$ cat src/rtl/mux21_arb.sv
// Two-channel to one-output arbiter with optional packet lock and a registered output stage.
// Latency: one cycle from input acceptance to y_*; one beat per cycle sustained throughput.
// Backpressure: y_ready reaches the granted channel's ready combinationally through the load enable.
module mux21_arb #(
  parameter int WIDTH    = 8,
  parameter bit PKT_LOCK = 1'b1
) (
  input  logic             clk,
  input  logic             rst_n,
  input  logic [WIDTH-1:0] a0_data,
  input  logic             a0_valid,
  input  logic             a0_last,
  output logic             a0_ready,
  input  logic [WIDTH-1:0] a1_data,
  input  logic             a1_valid,
  input  logic             a1_last,
  output logic             a1_ready,
  output logic [WIDTH-1:0] y_data,
  output logic             y_valid,
  output logic             y_last,
  output logic             y_src,
  input  logic             y_ready
);

  typedef enum logic [1:0] {
    IDLE  = 2'd0,
    LOCK0 = 2'd1,
    LOCK1 = 2'd2
  } state_t;

  state_t           state_q, state_d;
  logic             last_grant_q, last_grant_d;
  logic [WIDTH-1:0] y_data_q, y_data_d;
  logic             y_valid_q, y_valid_d;
  logic             y_last_q, y_last_d;
  logic             y_src_q, y_src_d;

  logic             ld;
  logic             grant;
  logic             acc;
  logic             sel_last;
  logic [WIDTH-1:0] sel_data;

  // Arbitration: lock owner wins outright, otherwise a lone requester wins, otherwise round-robin.
  always_comb begin
    ld    = ~y_valid_q | y_ready;
    grant = ~last_grant_q;
    case (state_q)
      LOCK0:   grant = 1'b0;
      LOCK1:   grant = 1'b1;
      default: begin
        if (a0_valid & ~a1_valid) begin
          grant = 1'b0;
        end else if (a1_valid & ~a0_valid) begin
          grant = 1'b1;
        end else begin
          grant = ~last_grant_q;
        end
      end
    endcase
    // Readies are held low during reset so nothing is consumed while the output stage is cleared.
    a0_ready = rst_n & ld & ~grant;
    a1_ready = rst_n & ld & grant;
    acc      = (a0_valid & a0_ready) | (a1_valid & a1_ready);
    sel_data = grant ? a1_data : a0_data;
    sel_last = grant ? a1_last : a0_last;
  end

  // Next-state for the output register, grant history and packet-lock FSM.
  always_comb begin
    state_d      = state_q;
    last_grant_d = last_grant_q;
    y_data_d     = y_data_q;
    y_valid_d    = y_valid_q;
    y_last_d     = y_last_q;
    y_src_d      = y_src_q;
    if (acc) begin
      y_data_d     = sel_data;
      y_last_d     = sel_last;
      y_src_d      = grant;
      y_valid_d    = 1'b1;
      last_grant_d = grant;
      if (PKT_LOCK) begin
        case (state_q)
          IDLE: begin
            if (!sel_last) begin
              state_d = grant ? LOCK1 : LOCK0;
            end
          end
          LOCK0, LOCK1: begin
            if (sel_last) begin
              state_d = IDLE;
            end
          end
          default: state_d = IDLE;
        endcase
      end
    end else if (ld) begin
      // Output slot drained with nothing to replace it; payload fields keep their last value.
      y_valid_d = 1'b0;
    end
  end

  // State registers; reset favours channel 0 in the first contention.
  always_ff @(posedge clk or negedge rst_n) begin
    if (!rst_n) begin
      state_q      <= IDLE;
      last_grant_q <= 1'b1;
      y_data_q     <= '0;
      y_valid_q    <= 1'b0;
      y_last_q     <= 1'b0;
      y_src_q      <= 1'b0;
    end else begin
      state_q      <= state_d;
      last_grant_q <= last_grant_d;
      y_data_q     <= y_data_d;
      y_valid_q    <= y_valid_d;
      y_last_q     <= y_last_d;
      y_src_q      <= y_src_d;
    end
  end

  assign y_data  = y_data_q;
  assign y_valid = y_valid_q;
  assign y_last  = y_last_q;
  assign y_src   = y_src_q;

endmodule

$ cat config.mk
export PLATFORM = asap7
export DESIGN_NAME = mux21_arb
export DESIGN_NICKNAME = d
export VERILOG_FILES = /design/src/rtl/mux21_arb.sv
export SDC_FILE = /design/constraint.sdc
export NUM_CORES = 1
export LEC_CHECK = 0
export BUFFER_PORTS_ARGS = -buffer_cell BUFx2_ASAP7_75t_R
export CORE_MARGIN = 1
export CORE_UTILIZATION = 25
export CORNER = TC
export DETAILED_ROUTE_END_ITERATION = 8
export PLACE_DENSITY = 0.49
export SLEW_MARGIN = 25
export SYNTH_ARGS = -nofsm -noshare
export SYNTH_HDL_FRONTEND = slang
export SYNTH_SLANG_ARGS = --single-unit
$ cat constraint.sdc
# times in ps, capacitances in fF
create_clock -name clk -period 390 [get_ports clk]
set_input_delay 19.5 -clock clk [delete_from_list [all_inputs] [get_ports clk]]
set_output_delay 19.5 -clock clk [all_outputs]
set_load 10 [all_outputs]
==> summary.txt, run 1 <==
initial standard-cell utilization of the core - 26.2%
portion of the clock cycle consumed by the worst path in the final layout - 81.7%
cell with the biggest individual delay on the critical path - DFFASRHQNx1
leading cell types in the layout, fill and taps excluded - BUFx2, INVx1, DFFASRHQNx1, TIEHIx1, OA211x2
GR Overflow Total - 0
layout filler cell count - 299
max-slew violation count - 0
Worst Path Class, Setup - register to output port
critical path data arrival time - 299 ps
RD Place Congestion - 0.521
pre-CTS setup slack - 85.7 ps
ratio of cells with drive above 1 in the final layout - 50.7%
slew of the pin with the lowest slew margin - 97.5 ps
Post-DRT Antenna Nets - 0
Yosys warning count - 1
Boundary Pins - 36
Syn-to-layout area delta - 34.3%
overall fraction of global-route tracks in use - 4.72%
area enclosed by the die boundary - 92.3 sq um
DRT M2 WL - 145 um
worst-case setup margin in the final layout - 71.2 ps
First-pass DRT Iterations - 3
end of the worst register-to-register path - state_q[0]
Placeable Area - 55.1 sq um
Max Clock Freq - 3140 MHz
per-instance average area after synthesis - 0.152 sq um
worst ir drop on vdd - 2340 uV
run status - completed
required time of the critical path - 371 ps
clock tree from TritonCTS - built
CP peak stage delay - 72 ps
startpoint of the lowest-slack register-to-register path - state_q[1]
dominant cells by area after synthesis - DFFASRHQNx1, AOI221x1, OA211x2, AOI21x1, INVx1
total of max-cap violations - 0
Longest Clk Path Bufs - 2
TritonCTS Buffers - 3
pin count of the biggest net entering global routing - 15
largest driver fanout on the critical path - 14
M3 wire length - 138 um
count of antenna diodes in the layout - 0
Multi-input gate area - 7.51 sq um
power per unit of standard cell area - 17,100 nW/um^2
cell family contributing the most delay on the critical path - flip-flops
area share of the leading cell type in the synthesized netlist - 36.7%
total length of routed wires - 341 um
Die Ht - 9.61 um
Worst setup EP type - output port
kind of start point of the critical path - register
worst reg2reg setup slack - 86 ps
hold_buf cts - 11
most numerous cell on the critical path - AND2x2
TritonCTS sink count - 14
Storage cell area - 5.31 sq um
H-tree depth reported by CTS - 1
average wire per cell in the routed design - 1.66 um
Netlist cell types - 25
Final nets - 177
post-cts repair resize count - 0
detail-routed via count per cell - 5.68
Worst Reg2Reg Path Length in Cells - 5
Post-Synthesis Cell Area - 14.5 sq um
number of storage elements in the synthesis netlist - 14
unrepaired setup endpoints after global routing - false
HPWL after detailed placement - 264 um
total power consumption of the routed design - 0.000332 W
critical path, cell by cell - INVx1, AND2x2, AO21x2, AND2x2, BUFx2
# setup viols final - 0
Bufs and invs on worst path - 2
total number of placement rows - 27
Synth Instances - 95
TNS Setup - 0 ps
die boundary width - 9.61 um
Post-CTS Repair Setup Buffers - 0
violation count after the first detailed-routing iteration - 29
Hold Violations, Final - 0
DRC violations left - 0
most common cell after layout, fill and taps aside - BUFx2
max_slew headroom - 69.5%
number of global-route vias before repair - 1,134
clock latency on the worst-skew pair - 43 ps
post-route minimum period - 319 ps
leakage - 12.2 nW
M4 routed wirelength - 44 um
worst clock skew - 2.54 ps
first-pass GRT wire length - 535 um
total via count in the routed design - 1,170
post-synthesis cell type with the largest combined area - DFFASRHQNx1
sequential element share of the synthesized area - 36.7%
root cell of the clock tree - BUFx2
total of buffers placed on input and output ports - 35
type of the most critical hold path - input port to async pin
CTS clk-pin slew, worst paths - 26 ps
smallest hold slack - 5.59 ps
flip-flops by register name, indices dropped and copies added, names as in the netlist:
register and cells:
y_src 1, y_data 8, y_last 1, state_q 2, last_grant_q 1, y_valid 1
worst max path at each step:
stage	startpoint	to	slack (ps)	cells after the start
2_1_floorplan	state_q[1]	y_data[0]	120	7
3_3_place_gp	state_q[1]	y_data[0]	88	5
3_5_place_dp	state_q[1]	y_data[0]	86	5
4_1_cts	state_q[0]	a0_ready	70	5
5_1_grt	state_q[0]	a0_ready	61	5
6_report	state_q[0]	a0_ready	71	5
where the power goes:
| group | switching (W) | internal [W] | total, W |
|---|---|---|---|
| clock | 0.0000139 | 0.00000800 | 0.0000219 |
| combinational | 0.000145 | 0.0000697 | 0.000215 |
| sequential | 0.0000199 | 0.0000748 | 0.0000947 |
routing by layer:
layer | global-route usage, % | part of all wire [%] | vias to the layer above
M4 | 2.10 | 13 | 14
M3 | 8.39 | 40 | 72
M2 | 10.6 | 43 | 638
M7 | 0 | 0 | -
M6 | 0 | 0 | 0
M5 | 2.10 | 3.8 | 0
M1 | - | - | 446
per-stage QoR:
step           area, sq um  instances  utilization [%]
3_5_place_dp          18.4        192             33.4
4_1_cts               19.4        206             35.2
6_report              19.4        206             35.2
5_1_grt               19.4        206             35.2
3_3_place_gp          18.4        192             33.4
2_1_floorplan         15.0        108                -
area by class of cell:
type | instances | area share [%]
Tap cell | 54 | 8.11
Tie cell | 14 | 3.15
Clock buffer | 3 | 1.13
Sequential cell | 14 | 27.3
Multi-Input combinational cell | 58 | 38.7
Inverter | 16 | 3.90
Timing Repair Buffer | 47 | 17.7
tightest hold or removal path, cell delays in order:
cell	delay, ps
BUFx2	13
BUFx2	18
BUFx3	32
logic make-up (layout without fill, tap and decap cells):
group | after synthesis | count (layout) | synth area share [%]
and+or+nand+nor | 12 | 12 | 8.47
other | 1 | 14 | 0.302
DFF | 14 | 14 | 36.7
adders and majority gates | 2 | 2 | 1.81
AOI/OAI and AO/OA | 44 | 44 | 41.6
buffers and inverters | 22 | 66 | 11.1
synth_stat cells (all sizes together):
cell type and number:
AO211 1, NAND2 5, INV 16, AND2 4, AOI21 10, OAI21 2, MAJ 2, OA22 1
BUF 6, NAND3 1, DFFASRHQN 14, OA211 11, OR4 1, AND4 1, OA21 4, TIEHI 1
AOI211 2, AO21 4, AOI221 9
No activity file was read; power rests on OpenSTA's default activity.
==> inputs of run 2 (changes only) <==
Clock period 390 ps to 300 ps, I/O delays scaled along.
==> run 2 against run 1 <==
  * Combinational power is 44% higher
  * Critical path depth stayed put
  * Design area is 4.1% higher
  * Sequential share of layout area is 1.1 points lower
  * Clock skew is 0.91 ps higher
  * Sequential power is 25% higher
  * Global-route usage is 0.088 points higher
  * Clock power is 26% higher
  * Critical path type is now register to register
  * Largest cell class unchanged
==> summary.txt, run 2 (same netlist as run 1, synthesis figures left out) <==
max reg flops - 8 (unchanged)
critical path data arrival time - 304 ps (+4 ps)
total number of placement rows - 27 (unchanged)
GR Overflow Total - 0 (unchanged)
average wire per cell in the routed design - 1.58 um (-4.7%)
TritonCTS sink count - 14 (unchanged)
TritonCTS Buffers - 3 (unchanged)
critical path, cell by cell - OA21x2, NAND2x1, AO211x2, AND2x4, OA21x2
Placeable Area - 55.1 sq um (unchanged)
total power consumption of the routed design - 0.000455 W (+37%)
total length of routed wires - 339 um (-0.59%)
Worst setup EP type - register
overall fraction of global-route tracks in use - 4.81% (+0.088 points)
root cell of the clock tree - BUFx2
total via count in the routed design - 1,177 (+0.60%)
unrepaired setup endpoints after global routing - false
pin count of the biggest net entering global routing - 15 (unchanged)
required time of the critical path - 326 ps (-45 ps)
run status - completed
number of global-route vias before repair - 1,137 (+0.26%)
area enclosed by the die boundary - 92.3 sq um (unchanged)
total of max-cap violations - 0 (unchanged)
Max Clock Freq - 3600 MHz
max-slew violation count - 0 (unchanged)
most numerous cell on the critical path - OA21x2
portion of the clock cycle consumed by the worst path in the final layout - 92.7%
max_slew headroom - 82.9% (+13 points)
Final nets - 186 (+5.1%)
CTS clk-pin slew, worst paths - 26 ps (about the same)
die boundary width - 9.61 um (unchanged)
post-route minimum period - 278 ps
worst clock skew - 3.45 ps (+0.912 ps)
HPWL after detailed placement - 263 um (-0.38%)
H-tree depth reported by CTS - 1 (unchanged)
# setup viols final - 0 (unchanged)
DRC violations left - 0 (unchanged)
Die Ht - 9.61 um (unchanged)
clock latency on the worst-skew pair - 42 ps (about the same)
cell with the biggest individual delay on the critical path - DFFASRHQNx1
worst ir drop on vdd - 3570 uV (+53%)
Hold Violations, Final - 0 (unchanged)
largest driver fanout on the critical path - 12 (-2)
cell family contributing the most delay on the critical path - compound AO/OA/AOI/OAI gates
clock tree from TritonCTS - built
layout filler cell count - 282 (-5.7%)
ratio of cells with drive above 1 in the final layout - 54.0% (+3.4 points)
first-pass GRT wire length - 540 um (+0.93%)
slew of the pin with the lowest slew margin - 54.8 ps (-42.7 ps)
total of buffers placed on input and output ports - 35 (unchanged)
Syn-to-layout area delta - 39.7%
most common cell after layout, fill and taps aside - BUFx2
kind of start point of the critical path - register
leakage - 13.2 nW (+8.4%)
Longest Clk Path Bufs - 2 (unchanged)
RD Place Congestion - 0.515 (-1.1%)
Boundary Pins - 36 (unchanged)
violation count after the first detailed-routing iteration - 49 (+69%)
leading cell types in the layout, fill and taps excluded - BUFx2, DFFASRHQNx1, TIEHIx1
final design area excluding fillers - 20.2 sq um (+4.1%)
Post-DRT Antenna Nets - 0 (unchanged)
type of the most critical hold path - input port to register
Bufs and invs on worst path - 0 (-2)
detail-routed via count per cell - 5.47 (-3.6%)
instance area after placement - 18.7 sq um (+1.4%)
power per unit of standard cell area - 22,500 nW/um^2 (+32%)
Worst Path Class, Setup - register to register
initial standard-cell utilization of the core - 26.2% (unchanged)
TNS Setup - 0 ps (unchanged)
count of antenna diodes in the layout - 0 (unchanged)
CP peak stage delay - 71 ps (about the same)
First-pass DRT Iterations - 3 (unchanged)
-- run 2: cell types whose count changed in the layout (fill, tap and decap cells not counted), sizes merged --
cell,delta
BUF,+9
-- run 2: final timing paths --
check	from	endpoint	slack [ps]	cells past startpoint
min reg2reg	y_data[2]	y_data[2]	57	1
max reg2reg	y_valid	state_q[1]	22	5
min	a0_data[2]	y_data[2]	9	4
min in group asynchronous	rst_n	y_data[1]	15	4
max	y_valid	state_q[1]	22	5
max in group asynchronous	rst_n	last_grant_q	243	4
-- run 2: metrics by stage --
| step | setup WS, ps | utilization [%] | cells | hold slack, ps |
|---|---|---|---|---|
| after floorplan | 29.6 | - | 108 | -11.7 |
| after detailed placement | 28.9 | 33.9 | 195 | 30.9 |
| after global routing | 13.5 | 36.7 | 215 | 8.27 |
| after global placement | 32.8 | 33.9 | 195 | 31.1 |
| final | 22.0 | 36.7 | 215 | 9.28 |
| after CTS | 0.826 | 35.9 | 210 | 1.55 |
-- run 2: repair_timing --
item	in CTS	in global routing
gates cloned	0	0
pin swaps	0	0
hold endpoints to repair	23	3
hold buffers	11	1
setup endpoints to repair	1	1
setup buffers	1	4
gates resized for setup	1	0
-- run 2: power breakdown --
group | internal [W] | total (W) | switching, W
combinational | 0.000111 | 0.000310 | 0.000199
sequential | 0.0000972 | 0.000118 | 0.0000207
clock | 0.0000104 | 0.0000276 | 0.0000172
total | 0.000218 | 0.000455 | 0.000237
-- run 2: worst min-delay path: stages --
cell and delay, ps:
BUFx2 15, BUFx2 18, AOI221x1 13, AOI21x1 8
-- run 2: final cells by class --
type / count / area [sq um] / share of cell area (%)
clock buffers: 3 / 0.219 / 1.08
inverters: 16 / 0.773 / 3.82
multi-input cells: 58 / 7.51 / 37.2
flip-flops and latches: 14 / 5.31 / 26.3
well taps: 54 / 1.57 / 7.79
tie cells: 14 / 0.612 / 3.03
repair buffers: 56 / 4.21 / 20.9
-- run 2: routing by layer --
layer / track usage, % / share of wire, % / wire (um)
M2: 11.0 / 41 / 140
M3: 8.49 / 42 / 143
M6: 0 / 0 / 0
M4: 2.28 / 13 / 43
M5: 1.86 / 3.5 / 12
M7: 0 / 0 / 0
